<file path="src/rtl/serial_frame_tx.sv">
// serial_frame_tx: parallel-to-serial frame transmitter.
// Sends start bit (0), WIDTH data bits LSB-first, then stop bit (1).
// Each bit is held for DIV clocks. SO, busy and done are all registered.
module serial_frame_tx #(
    parameter int unsigned WIDTH = 8,
    parameter int unsigned DIV   = 4
) (
    input  logic             clk,
    input  logic             rst,
    input  logic [WIDTH-1:0] PI,
    input  logic             start,
    output logic             SO,
    output logic             busy,
    output logic             done
);

    localparam int unsigned DW = (DIV > 1) ? $clog2(DIV) : 1;
    localparam int unsigned BW = (WIDTH > 1) ? $clog2(WIDTH) : 1;

    localparam logic [DW-1:0] DIV_LAST = DW'(DIV - 1);
    localparam logic [DW-1:0] DIV_ONE  = DW'(1);
    localparam logic [BW-1:0] BIT_LAST = BW'(WIDTH - 1);
    localparam logic [BW-1:0] BIT_ONE  = BW'(1);

    typedef enum logic [1:0] {
        ST_IDLE,
        ST_START,
        ST_DATA,
        ST_STOP
    } state_t;

    state_t           state_q, state_d;
    logic [DW-1:0]    div_q, div_d;
    logic [BW-1:0]    bit_q, bit_d;
    logic [WIDTH-1:0] sh_q, sh_d;
    logic             so_q, so_d;
    logic             busy_q, busy_d;
    logic             done_q, done_d;
    logic             tick;

    // Divider reaches its last count: the current bit period ends at this edge.
    assign tick = (div_q == DIV_LAST);

    // State, divider, bit index and shift register next-state logic.
    always_comb begin
        state_d = state_q;
        div_d   = div_q;
        bit_d   = bit_q;
        sh_d    = sh_q;
        case (state_q)
            ST_IDLE: begin
                if (start) begin
                    state_d = ST_START;
                    sh_d    = PI;
                    div_d   = '0;
                    bit_d   = '0;
                end
            end
            ST_START: begin
                if (tick) begin
                    div_d   = '0;
                    state_d = ST_DATA;
                end else begin
                    div_d = div_q + DIV_ONE;
                end
            end
            ST_DATA: begin
                if (tick) begin
                    div_d = '0;
                    sh_d  = sh_q >> 1;
                    if (bit_q == BIT_LAST) begin
                        state_d = ST_STOP;
                    end else begin
                        bit_d = bit_q + BIT_ONE;
                    end
                end else begin
                    div_d = div_q + DIV_ONE;
                end
            end
            ST_STOP: begin
                if (tick) begin
                    div_d   = '0;
                    state_d = ST_IDLE;
                end else begin
                    div_d = div_q + DIV_ONE;
                end
            end
            default: begin
                state_d = ST_IDLE;
            end
        endcase
    end

    // Outputs are decoded from the next state so they can be registered
    // without adding a cycle of latency relative to the state change.
    always_comb begin
        so_d   = 1'b1;
        busy_d = (state_d != ST_IDLE);
        done_d = (state_q == ST_STOP) && (state_d == ST_IDLE);
        case (state_d)
            ST_START: so_d = 1'b0;
            ST_DATA:  so_d = sh_d[0];
            default:  so_d = 1'b1;
        endcase
    end

    // State and output registers with asynchronous reset.
    always_ff @(posedge clk or posedge rst) begin
        if (rst) begin
            state_q <= ST_IDLE;
            div_q   <= '0;
            bit_q   <= '0;
            sh_q    <= '0;
            so_q    <= 1'b1;
            busy_q  <= 1'b0;
            done_q  <= 1'b0;
        end else begin
            state_q <= state_d;
            div_q   <= div_d;
            bit_q   <= bit_d;
            sh_q    <= sh_d;
            so_q    <= so_d;
            busy_q  <= busy_d;
            done_q  <= done_d;
        end
    end

    assign SO   = so_q;
    assign busy = busy_q;
    assign done = done_q;

endmodule

</file>
<file path="config.mk">
export PLATFORM = ihp-sg13g2
export DESIGN_NAME = serial_frame_tx
export DESIGN_NICKNAME = d
export VERILOG_FILES = /design/src/rtl/serial_frame_tx.sv
export SDC_FILE = /design/constraint.sdc
export NUM_CORES = 1
export LEC_CHECK = 0
export ABC_CLOCK_PERIOD_IN_PS = 1500
export BUFFER_PORTS_ARGS = -buffer_cell sg13g2_buf_4
export CAP_MARGIN = 20
export CORE_AREA = 20 20 83 86
export CTS_CLUSTER_SIZE = 7
export DETAILED_ROUTE_END_ITERATION = 8
export DIE_AREA = 0 0 103 106
export GPL_ROUTABILITY_DRIVEN = 0
export PLACE_DENSITY = 0.58
export SETUP_SLACK_MARGIN = 0.3
export SKIP_CTS_REPAIR_TIMING = 1
export SYNTH_ARGS = -nofsm -noshare
export SYNTH_HDL_FRONTEND = slang
export SYNTH_SLANG_ARGS = --single-unit
</file>
<file path="constraint.sdc">
create_clock -name clk -period 1.5 [get_ports clk]
set_input_delay 0.075 -clock clk [delete_from_list [all_inputs] [get_ports clk]]
set_output_delay 0.075 -clock clk [all_outputs]
set_load 0.01 [all_outputs]
</file>
<file path="ihp-sg13g2_excerpts/config.mk">
# From ihp-sg13g2/config.mk (excerpt)
# The design's config.mk overrides what is set with ?=.
export DONT_USE_CELLS += \
sg13g2_lgcp_1 \
sg13g2_sighold \
sg13g2_slgcp_1 \
sg13g2_dfrbp_2
export CORE_MARGIN ?= 17.5
export PLACE_DENSITY ?= 0.65
export MIN_ROUTING_LAYER    ?= Metal2
export MAX_ROUTING_LAYER    ?= Metal5
</file>
<file path="ihp-sg13g2_excerpts/tech.lef">
# From ihp-sg13g2/lef/sg13g2_tech.lef (excerpt)
LAYER Metal2
  TYPE ROUTING ;
  DIRECTION VERTICAL ;
  PITCH 0.48 ;
  WIDTH 0.20 ;
END Metal2
LAYER Metal3
  TYPE ROUTING ;
  DIRECTION HORIZONTAL ;
  PITCH 0.42 ;
  WIDTH 0.20 ;
END Metal3
LAYER Metal4
  TYPE ROUTING ;
  DIRECTION VERTICAL ;
  PITCH 0.48 ;
  WIDTH 0.20 ;
END Metal4
LAYER Metal5
  TYPE ROUTING ;
  DIRECTION HORIZONTAL ;
  PITCH 0.42 ;
  WIDTH 0.20 ;
END Metal5
# From ihp-sg13g2/lef/sg13g2_stdcell.lef (excerpt)
SITE CoreSite
  CLASS CORE ;
  SIZE 0.48 BY 3.78 ;
END CoreSite
</file>
<file path="ihp-sg13g2_excerpts/setRC.tcl">
# From ihp-sg13g2/setRC.tcl (excerpt)
# kohm/um and pF/um, for estimates until the routed wires are extracted.
set_layer_rc -layer Metal2 -resistance 2.53519E-03 -capacitance 1.69121E-04
set_layer_rc -layer Metal3 -resistance 1.54329E-03 -capacitance 1.82832E-04
set_layer_rc -layer Metal4 -resistance 6.31424E-04 -capacitance 1.66454E-04
set_layer_rc -layer Metal5 -resistance 6.84051E-04 -capacitance 8.57431E-05
set_wire_rc -signal -resistance 2.07259E-03 -capacitance 1.73072E-04
set_wire_rc -clock -resistance 2.48603E-03 -capacitance 1.44812E-04
</file>
<file path="ihp-sg13g2_excerpts/cells.lib">
/* Excerpt of the cell library that the flow read, with its values unchanged. It holds, for a
   selection of cell families, the type with the most total area after synthesis of run 1. Some
   cells of the worst setup path after layout of run 1 are included. Delay tables are given for some
   arcs of that path, cut to the rows and columns near its slews and loads. Of an arc's conditions,
   only those that set its delay on the path are kept. Everything else is left out. */
/* ihp-sg13g2/lib/sg13g2_stdcell_typ_1p20V_25C.lib */
library (sg13g2_stdcell_typ_1p20V_25C) {
  delay_model : table_lookup;
  capacitive_load_unit (1,pf);
  leakage_power_unit : "1pW";
  time_unit : "1ns";
  voltage_unit : "1V";
  nom_temperature : 25;
  nom_voltage : 1.2;
  operating_conditions (sg13g2_stdcell_typ_1p20V_25C) {
    process : 1;
    temperature : 25;
    voltage : 1.2;
  }
  lu_table_template (TIMING_DELAY_7x7ds1) {
    variable_1 : input_net_transition;
    variable_2 : total_output_net_capacitance;
  }
  cell (sg13g2_a22oi_1) {
    area : 10.8486;
    cell_leakage_power : 138.865;
    pin (Y) {
      direction : "output";
      function : "!((A1*A2)+(B1*B2))";
    }
    pin (A1) {
      direction : "input";
      capacitance : 0.00310361;
    }
    pin (A2) {
      direction : "input";
      capacitance : 0.00309569;
    }
    pin (B1) {
      direction : "input";
      capacitance : 0.00303787;
    }
    pin (B2) {
      direction : "input";
      capacitance : 0.00301539;
    }
  }
  cell (sg13g2_and2_2) {
    area : 10.8864;
    pin (X) {
      direction : "output";
      function : "(A*B)";
      timing () {
        related_pin : "B";
        timing_sense : positive_unate;
        timing_type : combinational;
        cell_rise (TIMING_DELAY_7x7ds1) {
          index_1 ("0.0186, 0.0966");
          index_2 ("0.001, 0.0468");
          values ( \
            "0.0863817, 0.164218", \
            "0.119986, 0.198528" \
          );
        }
      }
    }
    pin (A) {
      direction : "input";
      capacitance : 0.00253864;
    }
    pin (B) {
      direction : "input";
      capacitance : 0.00255322;
    }
  }
  cell (sg13g2_buf_2) {
    area : 9.072;
    pin (X) {
      direction : "output";
      function : "A";
      timing () {
        related_pin : "A";
        timing_sense : positive_unate;
        timing_type : combinational;
        cell_rise (TIMING_DELAY_7x7ds1) {
          index_1 ("0.0186, 0.0966");
          index_2 ("0.001, 0.0468");
          values ( \
            "0.0560683, 0.126202", \
            "0.0935084, 0.164723" \
          );
        }
      }
    }
    pin (A) {
      direction : "input";
      capacitance : 0.00261926;
    }
  }
  cell (sg13g2_dfrbpq_1) {
    area : 48.9888;
    cell_leakage_power : 510.516;
    pin (Q) {
      direction : "output";
      function : "IQ";
      timing () {
        related_pin : "CLK";
        timing_sense : non_unate;
        timing_type : rising_edge;
        cell_rise (TIMING_DELAY_7x7ds1) {
          index_1 ("0.0186, 0.0966, 0.174");
          index_2 ("0.0234, 0.039, 0.0648");
          values ( \
            "0.221556, 0.264872, 0.336742", \
            "0.259702, 0.303134, 0.374646", \
            "0.28525, 0.328671, 0.400172" \
          );
        }
      }
    }
    pin (CLK) {
      direction : "input";
      capacitance : 0.00276968;
    }
    pin (D) {
      direction : "input";
      capacitance : 0.00141962;
    }
    pin (RESET_B) {
      direction : "input";
      capacitance : 0.00508666;
    }
    ff (IQ,IQN) {
      clear : "RESET_B'";
      clocked_on : "CLK";
      next_state : "D";
    }
  }
  cell (sg13g2_mux2_1) {
    area : 18.144;
    pin (X) {
      direction : "output";
      function : "(!S*A0)+(S*A1)";
      timing () {
        related_pin : "S";
        timing_sense : negative_unate;
        timing_type : combinational;
        when : "(A0 * !A1)";
        cell_fall (TIMING_DELAY_7x7ds1) {
          index_1 ("0.0186, 0.0966, 0.174");
          index_2 ("0.001, 0.0234");
          values ( \
            "0.138607, 0.204684", \
            "0.171992, 0.237997", \
            "0.193266, 0.259153" \
          );
        }
      }
    }
    pin (A0) {
      direction : "input";
      capacitance : 0.00278055;
    }
    pin (A1) {
      direction : "input";
      capacitance : 0.00288461;
    }
    pin (S) {
      direction : "input";
      capacitance : 0.00505031;
    }
  }
  cell (sg13g2_nand2_1) {
    area : 7.2576;
    cell_leakage_power : 81.2456;
    pin (Y) {
      direction : "output";
      function : "!(A*B)";
    }
    pin (A) {
      direction : "input";
      capacitance : 0.00288593;
    }
    pin (B) {
      direction : "input";
      capacitance : 0.00297812;
    }
  }
  cell (sg13g2_nor2b_2) {
    area : 12.7008;
    pin (Y) {
      direction : "output";
      function : "!(A+!B_N)";
      timing () {
        related_pin : "B_N";
        timing_sense : positive_unate;
        timing_type : combinational;
        cell_rise (TIMING_DELAY_7x7ds1) {
          index_1 ("0.0186, 0.0966, 0.174");
          index_2 ("0.001, 0.0468, 0.078");
          values ( \
            "0.0785573, 0.213982, 0.30378", \
            "0.116584, 0.252127, 0.34221", \
            "0.14183, 0.278166, 0.368214" \
          );
        }
      }
    }
    pin (A) {
      direction : "input";
      capacitance : 0.00567165;
    }
    pin (B_N) {
      direction : "input";
      capacitance : 0.00268047;
    }
  }
}
</file>
# Word-level counts from Yosys, hierarchy flattened
# Index checks and enable logic that the tools add are counted.
[op_classes]
n_bitwise = 0
addsub = 2
div_mod_pow = 0
muxes = 17
n_reduce_logical = 8
multipliers = 0
eq_ne = 10
n_lt_le_gt_ge = 0
shift = 0
[ops]
columns = ["operator", "n"]
rows = [
  ["8-bit 2-to-1 mux", 2],
  ["8-bit case mux with 2 select lines", 1],
  ["2-bit 2-to-1 mux", 7],
  ["3-bit 2-to-1 mux", 3],
  ["2-bit == test, second input constant", 4],
  ["2-bit case mux with 4 select lines", 1],
  ["2-bit != test, second input constant", 3],
  ["3-bit case mux with 2 select lines", 1],
  ["2-bit by 1-bit == test with 1-bit output, second input constant", 2],
  ["2-bit zero test", 2],
  ["2-bit case mux with 2 select lines", 1],
  ["4-bit AND reduction", 1],
  ["2-bit nonzero test", 2],
  ["3-bit by 1-bit adder with 3-bit output, second input constant", 1],
  ["3-bit == test, second input constant", 1],
  ["3-bit AND reduction", 1],
  ["3-bit OR reduction", 1],
  ["2-bit by 1-bit adder with 2-bit output, second input constant", 1],
  ["1-bit case mux with 2 select lines", 1],
  ["1-bit logical AND", 1],
]
[word_totals]
latch_bits = 0
inputBits = 11
wordCells = 45
n_memories = 0
reg_bits = 18
romBits = 0
output_inout_bits = 3
ram_bits = 0

# Depth between registers and ports, before layout
# Gate-level depths: netlist of run 1.
[logic_depth]
word_depth = 6
ltp_mapped = 6
ltp_nobuf = 4

# Worst setup path before layout of run 1
# No wires, ideal clock.
[synth_timing]
kind = "register to register"
start = "register state_q[1]"
end = "register sh_q[0]"
arrival_time_ns = 0.763
path_buffers = 0
required_ns = 1.378
slack_ns = 0.615
setup_time_ns = 0.122
synth_period_minus_slack_ns = 0.885
stages_incl_launch_ff = 5
cell_sequence = "dfrbpq_1 nor2b_2 and2_2 mux2_1 mux2_1"
[synth_between]
elab_chain_len = 2
elab_cells_between_ends = 3
classes_between = "1 x eq/ne; 1 x mux; 1 x reduce/logical"
[synth_lines]
columns = ["item", "line", "text"]
rows = [
  ["start, declared", "32", "state_t state_q, state_d;"],
  ["start signal, assigned", "118", "state_q <= state_d;"],
  ["2-bit == test or 2-bit zero test (tied branches)", "50", "case (state_q)"],
  ["8-bit case mux with 2 select lines (*)", "50", ""],
  ["via sh_d[0]", "35", "logic [WIDTH-1:0] sh_q, sh_d;"],
  ["end signal, assigned", "113", "sh_q <= '0;"],
  ["end signal, assigned", "121", "sh_q <= sh_d;"],
  ["end, declared", "35", ""],
]
# Mark *: on every way through the listed nets, which the timed path passes. The rest lies on a longest branch.
# A chain may end at the register's enable or synchronous reset.

# Worst setup path after layout of run 1
# Same ends and word-level chain as after synthesis.

# Use of the excerpt's cells after synthesis of run 1
[synth_cells_by_type]
columns = ["cell_type", "n", "total_area_um2"]
rows = [
  ["dfrbpq_1", 18, 881.8],
  ["nand2_1", 16, 116.1],
  ["a22oi_1", 8, 86.8],
  ["mux2_1", 2, 36.3],
  ["and2_2", 2, 21.8],
  ["nor2b_2", 1, 12.7],
  ["buf_2", 1, 9.1],
  ["types not in the excerpt (17)", 34, 362.9],
  ["all cells", 82, 1527.4],
]

# Slew, load and delay along the final worst setup path of run 1
# Extracted parasitics: loads include the wires, and delays are computed at the effective capacitance, not at the whole load.
[layout_path_start]
kind = "register to register"
launch_clk_at_ns = 0.1848
[layout_arcs]
columns = ["cell_type", "pins", "edges", "input_wire_delay_ns", "in_slew_ns", "load_cap_pF", "arc_delay_ns"]
rows = [
  ["dfrbpq_1", "CLK to Q", "rise to rise", 0.0000, 0.0564, 0.0274, 0.2510],
  ["nor2b_2", "B_N to Y", "rise to rise", 0.0003, 0.1168, 0.0163, 0.1685],
  ["and2_2", "B to X", "rise to rise", 0.0001, 0.0949, 0.0338, 0.1752],
  ["buf_2", "A to X", "rise to rise", 0.0004, 0.0845, 0.0220, 0.1201],
  ["mux2_1", "S to X", "rise to fall", 0.0002, 0.0561, 0.0046, 0.1651],
  ["mux2_1", "A0 to X", "fall to fall", 0.0000, 0.0392, 0.0018, 0.1082],
]
[layout_path_end]
arrival_time_ns = 1.1739
required_ns = 1.5772
slack_ns = 0.4033

==> results of run 1 <==
==> state kept, by name, summed over array words and instances, names as in the netlist <==
name     count
busy         1
done         1
state_q      2
SO           1
bit_q        3
sh_q         8
div_q        2
==> cell usage in the layout, fill, tap and decap left out, drive strengths merged, types with 2 or more instances in the layout <==
master | synthesis | routed
nor2 | 5 | 5
xnor2 | 2 | 2
mux2 | 4 | 4
dfrbpq | 18 | 18
inv | 5 | 7
o21ai | 4 | 4
a21oi | 3 | 3
buf | 3 | 22
a22oi | 8 | 8
and2 | 3 | 3
nand3b | 2 | 2
nand2 | 16 | 16
nand3 | 2 | 2
==> logic make-up after synthesis <==
logic type | count (synthesis)
AND/OR/NAND/NOR | 35
flip-flops | 18
AO/OA/AOI/OAI | 15
buffers and inverters | 8
multiplexers | 4
XOR/XNOR | 2
==> final cells by class <==
type / count / area [µm²]
Clock inverter: 2 / 10.9
Sequential cell: 18 / 882
Timing Repair Buffer: 17 / 220
Clock buffer: 5 / 45.4
Inverter: 5 / 27.2
Multi-Input combinational cell: 56 / 562
Fill cell: 232 / 2030
==> routing by layer <==
metal	track usage, %	routed length (µm)	vias to the layer above
Metal3	6.02	1180	2
Metal5	0	0	-
Metal4	0	10	0
Metal1	-	-	335
Metal2	8.64	1160	286
==> per-stage QoR <==
step	cell area, µm²	setup WS (ns)
CTS	1750	0.405
finish	1750	0.403
detailed placement	1690	0.410
global placement	1690	0.453
global route	1750	0.338
floorplan	1530	0.615
==> power groups by stage <==
stage	clock (W)	combinational (W)	sequential (W)
floorplan	0	0.000307	0.00103
global placement	0	0.000379	0.00105
detailed placement	0	0.000384	0.00105
CTS	0.000180	0.000391	0.00104
global route	0.000201	0.000435	0.00106
finish	0.000174	0.000383	0.00104
==> worst paths after layout <==
path	startpoint	endpoint	slack [ns]
worst min register to register	sh_q[4]$_DFFE_PP0P_	sh_q[4]$_DFFE_PP0P_	0.30
worst max register to register	state_q[1]$_DFF_PP0_	sh_q[0]$_DFF_PP0_	0.40
worst max-delay path	state_q[1]$_DFF_PP0_	sh_q[0]$_DFF_PP0_	0.40
worst min-delay path	PI[0]	sh_q[0]$_DFF_PP0_	0.07
min in group asynchronous	rst	sh_q[5]$_DFFE_PP0P_	0.19
max in group asynchronous	rst	SO$_DFF_PP1_	0.99
==> results.cfg, run 1 <==
[synthesis]
synth.most_common_cell = dfrbpq_1
synth_fp_nets = 93
ys.flop_type = dfrbpq_1
syn_avg_cell_area_um2 = 18.6
yosys_warnings = 1
synthXorXnorAreaFrac_pct = 1.90
ys_types = 24
synth_compound_area_share_pct = 9.84
ys_ff_latch = 18
synthMuxAreaShare_pct = 4.99
synthTopCellsByArea = dfrbpq_1, nand2_1, a22oi_1
synth.top_cell.area_share_pct = 57.7
synth_area_leader_cell = dfrbpq_1
synth_comb_area_leader = simple AND/OR/NAND/NOR gates
synth-simple-area-share_pct = 20.1
syn_inst = 82
yosys-top-cells-count = dfrbpq_1, nand2_1, a22oi_1, inv_1
synth_area_um2 = 1530
synth-seq-area-share_pct = 57.7

[layout]
drive_above_1_share_pct = 24.3
synthToLayoutAreaGrowth_pct = 14.4
finish.utilization_pct = 46.3
final_cells = 103
diodes = 0
layout.nets = 114

[grt]
overflow = 0
grt_pass1_wl_mm = 4.09
track_usage_pct = 3.57
grt_max_degree = 9
antenna_found_initial = 0
grt_pass1_vias = 693

[route]
drt_iter0_drc = 32
dr_total_vias = 623
viasPerCell = 6.05
wl_per_cell_um = 22.8
final_antenna_net_count = 0
drc_errors = 0
wl_mm = 2.35
first_pass_iters = 4

[hold_path]
min_path_cells = 2
hold_path_class = in -> reg

[sta]
setup_tns_ns = 0
rsz0062_at_grt = no
worst_pin_slew_ns = 0.333
fin_skew_ns = 0.00669
max_freq_ghz = 0.912
setup_violations = 0
drv_fanout = 0
hold_viol = 0
slew_headroom_pct = 86.7
period_minus_slack_ns = 1.10
hold-worst-slack_ns = 0.0749
slew_viol_final = 0
post-route-period-util_pct = 73.1

[clocking]
clk_latency_ns = 0.19
cts_tree = done
ctsHtreeMaxLevel = 2
clock_path_buffers = 2
cts_made_buffers = 5
clk_pin_slew_worst_paths_ns = 0.06
clockRootBuffer = buf_2
clkSinkCount = 18

[setup_path]
worstPathArrival_ns = 1.17
crit_family = simple AND/OR/NAND/NOR gates
cp_slowest_cell = dfrbpq_1
worst_path_largest_cell_delay_ns = 0.25
crit_path_start_kind = register
path_common_cell = mux2_1
rr_worst_depth = 5
path_buf_inv = 1
crit_fanout = 8
path_depth = 5
cp.required_ns = 1.58
criticalPathCategory = reg -> reg
crit_path_end_kind = register
crit_chain = nor2b_2 -> and2_2 -> buf_2 -> mux2_1 -> mux2_1

[floorplan]
pin_count = 14
fp.dieW_um = 103
die_h_um = 106
dieArea_um2 = 10900
core_um2 = 3770
start_util_pct = 40.5
num_rows = 16
n_tap_cell = 0

[power]
p_int_w = 0.00121
power_frac_seq_pct = 65.1
p_comb_share_pct = 24.0
leakage_nw = 134
p_switching_w = 0.000381
vdd_drop_max_v = 0.00934
clockPowerShare_pct = 10.9
switching_share_pct = 23.9
p_per_area_nw_per_um2 = 914
total_power_w = 0.00160

[outcome]
status = completed

[placement]
hpwl_mm = 1.82
numPortBuffers = 13
placed_cells = 96

[flow_run]
max-cap-violations = 0
(Power assumes the default switching activity.)
==> run 2, diff against run 1 <==
--- a/config.mk
+++ b/config.mk
@@ -5,7 +5,7 @@
 export SDC_FILE = /design/constraint.sdc
 export NUM_CORES = 1
 export LEC_CHECK = 0
-export ABC_CLOCK_PERIOD_IN_PS = 1500
+export ABC_CLOCK_PERIOD_IN_PS = 1000
 export BUFFER_PORTS_ARGS = -buffer_cell sg13g2_buf_4
 export CAP_MARGIN = 20
 export CORE_AREA = 20 20 83 86
@@ -13,7 +13,7 @@
 export DETAILED_ROUTE_END_ITERATION = 8
 export DIE_AREA = 0 0 103 106
 export GPL_ROUTABILITY_DRIVEN = 0
-export PLACE_DENSITY = 0.58
+export PLACE_DENSITY = 0.6
 export SETUP_SLACK_MARGIN = 0.3
 export SKIP_CTS_REPAIR_TIMING = 1
 export SYNTH_ARGS = -nofsm -noshare
==> constraint.sdc (replaced) <==
create_clock -name clk -period 1 [get_ports clk]
set_input_delay 0.05 -clock clk [delete_from_list [all_inputs] [get_ports clk]]
set_output_delay 0.05 -clock clk [all_outputs]
set_load 0.01 [all_outputs]
==> run 2 against run 1 <==
Against the previous run:
- first-iteration DRC count is 41% higher
- routed wire length is 14% higher
- core utilization is 6.3 points higher
- sequential share of layout area is 5.7 points lower
- critical path depth is 1 lower
- clock skew is 0.0054 ns higher
- combinational power is 120% higher
==> results.cfg, run 2 (same netlist as run 1, synthesis figures left out) <==
[layout]
largest_reg_flops = 8
synthToLayoutAreaGrowth_pct = 30.0
top_regs = sh_q (8), bit_q (3)
seq_area_um2 = 889
diodes = 0
final_cells = 124
mostFrequentLayoutCells = buf_1, dfrbpq_1, buf_4, nand2_1
layout.nets = 134
drive_above_1_share_pct = 33.9
multi_input_area_um2 = 590
fill_cells = 216
regMostFlops = sh_q
post-route-cell-area_um2 = 1990
final_common_cell = buf_1

[route]
dr_wl_metal4_um = 56
first_pass_iters = 4
dr_total_vias = 711
viasPerCell = 5.73
wl_metal2_mm = 1.34
drt_iter0_drc = 45
highest-signal-layer = Metal4
wl_mm = 2.69
drc_errors = 0
metal3WireLength_mm = 1.30
final_antenna_net_count = 0
wl_per_cell_um = 21.7

[sta]
setup_violations = 0
slew_headroom_pct = 90.5
hold-worst-slack_ns = 0.0484
fin_skew_ns = 0.0121
slew_viol_final = 0
setup_tns_ns = 0
drv_fanout = 0
post-route-period-util_pct = 87.8
period_minus_slack_ns = 0.878
worst_pin_slew_ns = 0.237
rsz0062_at_grt = yes
max_freq_ghz = 1.14
setup_ws_ns = 0.122
hold_viol = 0

[placement]
dpl_cell_area_um2 = 1700
post-place-ws_ns = 0.0562
hpwl_mm = 1.77
numPortBuffers = 13
placed_cells = 97

[power]
p_per_area_nw_per_um2 = 1350
leakage_nw = 124
vdd_drop_max_v = 0.0143

[setup_path]
crit_path_end_kind = register
r2r_setup_slack_ns = 0.12
crit_path_start_kind = register
r2r-start = state_q[1]$_DFF_PP0_
rr_worst_depth = 4
criticalPathCategory = reg -> reg
crit-reg2reg-capture = sh_q[0]$_DFF_PP0_
cp.required_ns = 1.07
worstPathArrival_ns = 0.95
crit_fanout = 6

[floorplan]
core_um2 = 3770
num_rows = 16
n_tap_cell = 0
start_util_pct = 40.5
pin_count = 14
dieArea_um2 = 10900
die_h_um = 106
fp.dieW_um = 103

[clocking]
clock_path_buffers = 2
clk_latency_ns = 0.19
cts_made_buffers = 5
clk_pin_slew_worst_paths_ns = 0.07
clkSinkCount = 18
clockRootBuffer = buf_2
cts_tree = done
ctsHtreeMaxLevel = 2

[flow_run]
max-cap-violations = 0

[grt]
grt_max_degree = 9
overflow = 0
grt_pass1_vias = 687
grt_pass1_wl_mm = 4.03
track_usage_pct = 3.51
antenna_found_initial = 0

[hold_path]
hold_path_class = in -> reg
min_path_cells = 3
holdCritStartpoint = PI[5]
hold_path_end = sh_q[5]$_DFFE_PP0P_

[outcome]
status = completed
-- run 2: final cells by class --
class	count	area share, %
sequential	18	44.7
multi-input combinational	56	29.7
timing repair buffer	37	21.0
clock buffer	6	2.65
inverter	5	1.37
clock inverter	2	0.548
-- run 2: routing by layer --
layer	global-route usage, %	vias to the layer above
Metal4	0	0
Metal3	6.22	8
Metal2	8.05	326
Metal5	0	-
Metal1	-	377
-- run 2: report_power, final --
group	internal [W]	total, W	switching (W)
clock	0.000117	0.000279	0.000162
combinational	0.000485	0.000840	0.000356
sequential	0.00142	0.00157	0.000149
total	0.00202	0.00269	0.000666
-- run 2: worst max-delay path by stage --
stage / to / startpoint / cells past startpoint
2_1_floorplan: sh_q[0]$_DFF_PP0_ / div_q[0]$_DFFE_PP0P_ / 5
3_3_place_gp: sh_q[3]$_DFFE_PP0P_ / state_q[1]$_DFF_PP0_ / 5
3_5_place_dp: sh_q[4]$_DFFE_PP0P_ / div_q[1]$_DFFE_PP0P_ / 5
4_1_cts: bit_q[0]$_DFFE_PP0P_ / state_q[1]$_DFF_PP0_ / 4
5_1_grt: SO$_DFF_PP1_ / state_q[1]$_DFF_PP0_ / 6
6_report: sh_q[0]$_DFF_PP0_ / state_q[1]$_DFF_PP0_ / 4
-- run 2: worst max-delay path, cell delays in order (launching register included) --
cell and delay [ns]:
dfrbpq_2 0.22, nor2b_2 0.11, and2_2 0.15, mux2_1 0.17
mux2_1 0.11
-- run 2: metrics by stage --
stage	total power [W]	utilization, %
2_1_floorplan	0.00203	-
3_3_place_gp	0.00216	45.1
3_5_place_dp	0.00217	45.1
4_1_cts	0.00244	46.8
5_1_grt	0.00284	52.6
6_report	0.00269	52.6
==> run 3, diff against run 2 <==
--- a/config.mk
+++ b/config.mk
@@ -6,14 +6,14 @@
 export NUM_CORES = 1
 export LEC_CHECK = 0
 export ABC_CLOCK_PERIOD_IN_PS = 1000
-export BUFFER_PORTS_ARGS = -buffer_cell sg13g2_buf_4
 export CAP_MARGIN = 20
-export CORE_AREA = 20 20 83 86
+export CORE_AREA = 17 17 80 83
 export CTS_CLUSTER_SIZE = 7
 export DETAILED_ROUTE_END_ITERATION = 8
-export DIE_AREA = 0 0 103 106
+export DIE_AREA = 0 0 97 100
+export DONT_BUFFER_PORTS = 1
 export GPL_ROUTABILITY_DRIVEN = 0
-export PLACE_DENSITY = 0.6
+export PLACE_DENSITY = 0.56
 export SETUP_SLACK_MARGIN = 0.3
 export SKIP_CTS_REPAIR_TIMING = 1
 export SYNTH_ARGS = -nofsm -noshare
==> run 3 against run 2 <==
Against the previous run:
- count of clock-buffer cells in the layout unchanged
- sequential cell count stayed put
- sequential power about the same
- sequential share of layout area increased by 1.8 points
- maximum frequency fell by 0.19%
- final area shrank 3.9%
- clock power is 3% lower
- via count is 0.98% lower
- critical endpoint is now sh_q[3]$_DFFE_PP0P_
- largest cell class unchanged
- highest routed layer unchanged
==> results.cfg, run 3 (same netlist as run 1, synthesis figures left out) <==
[outcome]
status = completed

[sta]
max_freq_ghz = 1.14
drv_fanout = 0
worst_pin_slew_ns = 0.235
setup_violations = 0
hold_viol = 0
rsz0062_at_grt = yes
hold-worst-slack_ns = 0.0707
fin_skew_ns = 0.00803
slew_headroom_pct = 90.6
slew_viol_final = 0
period_minus_slack_ns = 0.880
post-route-period-util_pct = 88.0
setup_tns_ns = 0

[clocking]
clk_latency_ns = 0.19
cts_tree = done
ctsHtreeMaxLevel = 2
clockRootBuffer = buf_2
cts_made_buffers = 5
clock_path_buffers = 2
clkSinkCount = 18
clk_pin_slew_worst_paths_ns = 0.06

[setup_path]
path_buf_inv = 1
criticalPathCategory = reg -> reg
r2r-start = div_q[0]$_DFFE_PP0P_
cp_slowest_cell = dfrbpq_2
crit_chain = and2_2 -> and2_2 -> buf_1 -> a22oi_1 -> nand2_1
worst_path_largest_cell_delay_ns = 0.21
crit_fanout = 6
crit_path_end_kind = register
worstPathArrival_ns = 0.96
crit_family = simple AND/OR/NAND/NOR gates
crit_path_start_kind = register
path_common_cell = and2_2
cp.required_ns = 1.08
crit-reg2reg-capture = sh_q[3]$_DFFE_PP0P_
rr_worst_depth = 5
r2r_setup_slack_ns = 0.12

[grt]
grt_pass1_wl_mm = 3.74
use_metal4_pct = 0
use_metal3_pct = 6.00
track_usage_pct = 3.76
overflow = 0
grtUsagemetal2_pct = 9.54
grt_max_degree = 9
grt_pass1_vias = 630
antenna_found_initial = 0
grt_busiest_layer = Metal2

[layout]
top_regs = sh_q (8), bit_q (3)
drive_above_1_share_pct = 21.7
final_cells = 120
multi_input_area_um2 = 581
regMostFlops = sh_q
synthToLayoutAreaGrowth_pct = 24.9
seq_area_um2 = 889
diodes = 0
mostFrequentLayoutCells = buf_1, nand2_1, dfrbpq_1, buf_2, dlygate4sd3_1
final_common_cell = buf_1
largest_reg_flops = 8
layout.nets = 130
fill_cells = 215

[power]
clockPowerShare_pct = 10.5
p_comb_share_pct = 28.4
power_frac_seq_pct = 61.1
p_int_w = 0.00193
p_per_area_nw_per_um2 = 1350
leakage_nw = 128
vdd_drop_max_v = 0.00536
p_switching_w = 0.000648
switching_share_pct = 25.1
total_power_w = 0.00258

[route]
viasPerCell = 5.87
metal3WireLength_mm = 1.13
wl_mm = 2.71
drt_iter0_drc = 51
drc_errors = 0
wl_metal2_mm = 1.52
wl_per_cell_um = 22.6
dr_total_vias = 704
final_antenna_net_count = 0
dr_wl_metal4_um = 56
first_pass_iters = 4

[floorplan]
core_um2 = 3770
fp.dieW_um = 97
dieArea_um2 = 9700
num_rows = 16
n_tap_cell = 0
pin_count = 14
start_util_pct = 40.5
die_h_um = 100

[placement]
numPortBuffers = 0
placed_cells = 87
hpwl_mm = 1.71

[hold_path]
hold_path_class = in -> async

[flow_run]
max-cap-violations = 0
[run 3: cell count changes in the layout (fill, tap and decap cells not counted)]
cell	delta
a21oi_1	-1
a21oi_2	+1
buf_1	-1
buf_2	+3
buf_4	-13
buf_8	-2
dlygate4sd3_1	+9
nand2_1	+6
nand2_2	-6
nor3_1	-1
nor3_2	+1
[run 3: layout make-up]
class                           count  area share (%)
Clock buffer                        6            2.76
Sequential cell                    18            46.6
Clock inverter                      2           0.570
Multi-Input combinational cell     56            30.4
Timing Repair Buffer               33            18.3
Inverter                            5            1.43
[run 3: worst max-delay path by stage]
stage                               from  slack (ns)  depth (start not counted)                   end
finish              div_q[0]$_DFFE_PP0P_        0.12                          5   sh_q[3]$_DFFE_PP0P_
global route        state_q[1]$_DFF_PP0_        0.04                          5   sh_q[4]$_DFFE_PP0P_
CTS                 state_q[1]$_DFF_PP0_        0.04                          5  bit_q[2]$_DFFE_PP0P_
detailed placement  state_q[1]$_DFF_PP0_        0.07                          5  bit_q[2]$_DFFE_PP0P_
global placement    state_q[1]$_DFF_PP0_         0.1                          5  bit_q[2]$_DFFE_PP0P_
floorplan           div_q[0]$_DFFE_PP0P_        0.14                          5     sh_q[0]$_DFF_PP0_
[run 3: per-layer routing]
layer	part of all wire, %	vias to the layer above
Metal1	-	368
Metal2	56	326
Metal3	42	10
Metal4	2.1	0
Metal5	0	-
[run 3: power groups by stage]
stage,Sequential [W],Combinational (W),Clock [W]
6_report,0.00158,0.000734,0.000272
5_1_grt,0.00160,0.000813,0.000313
4_1_cts,0.00159,0.000526,0.000282
3_5_place_dp,0.00161,0.000516,0
3_3_place_gp,0.00160,0.000507,0
2_1_floorplan,0.00156,0.000468,0
[run 3: through the flow]
step	util (%)	cell area, µm²	worst slack, ns
2_1_floorplan	-	1540	0.138
3_3_place_gp	40.7	1540	0.0980
3_5_place_dp	40.7	1540	0.0717
5_1_grt	50.6	1910	0.0408
4_1_cts	42.4	1600	0.0431
6_report	50.6	1910	0.120
[run 3: worst register-to-register path: cells and delay by family (launching register included)]
family,cells,stage delay (ns)
AO/OA/AOI/OAI,1,0.10
buffers and inverters,1,0.13
flip-flops,1,0.21
AND/OR/NAND/NOR,3,0.34
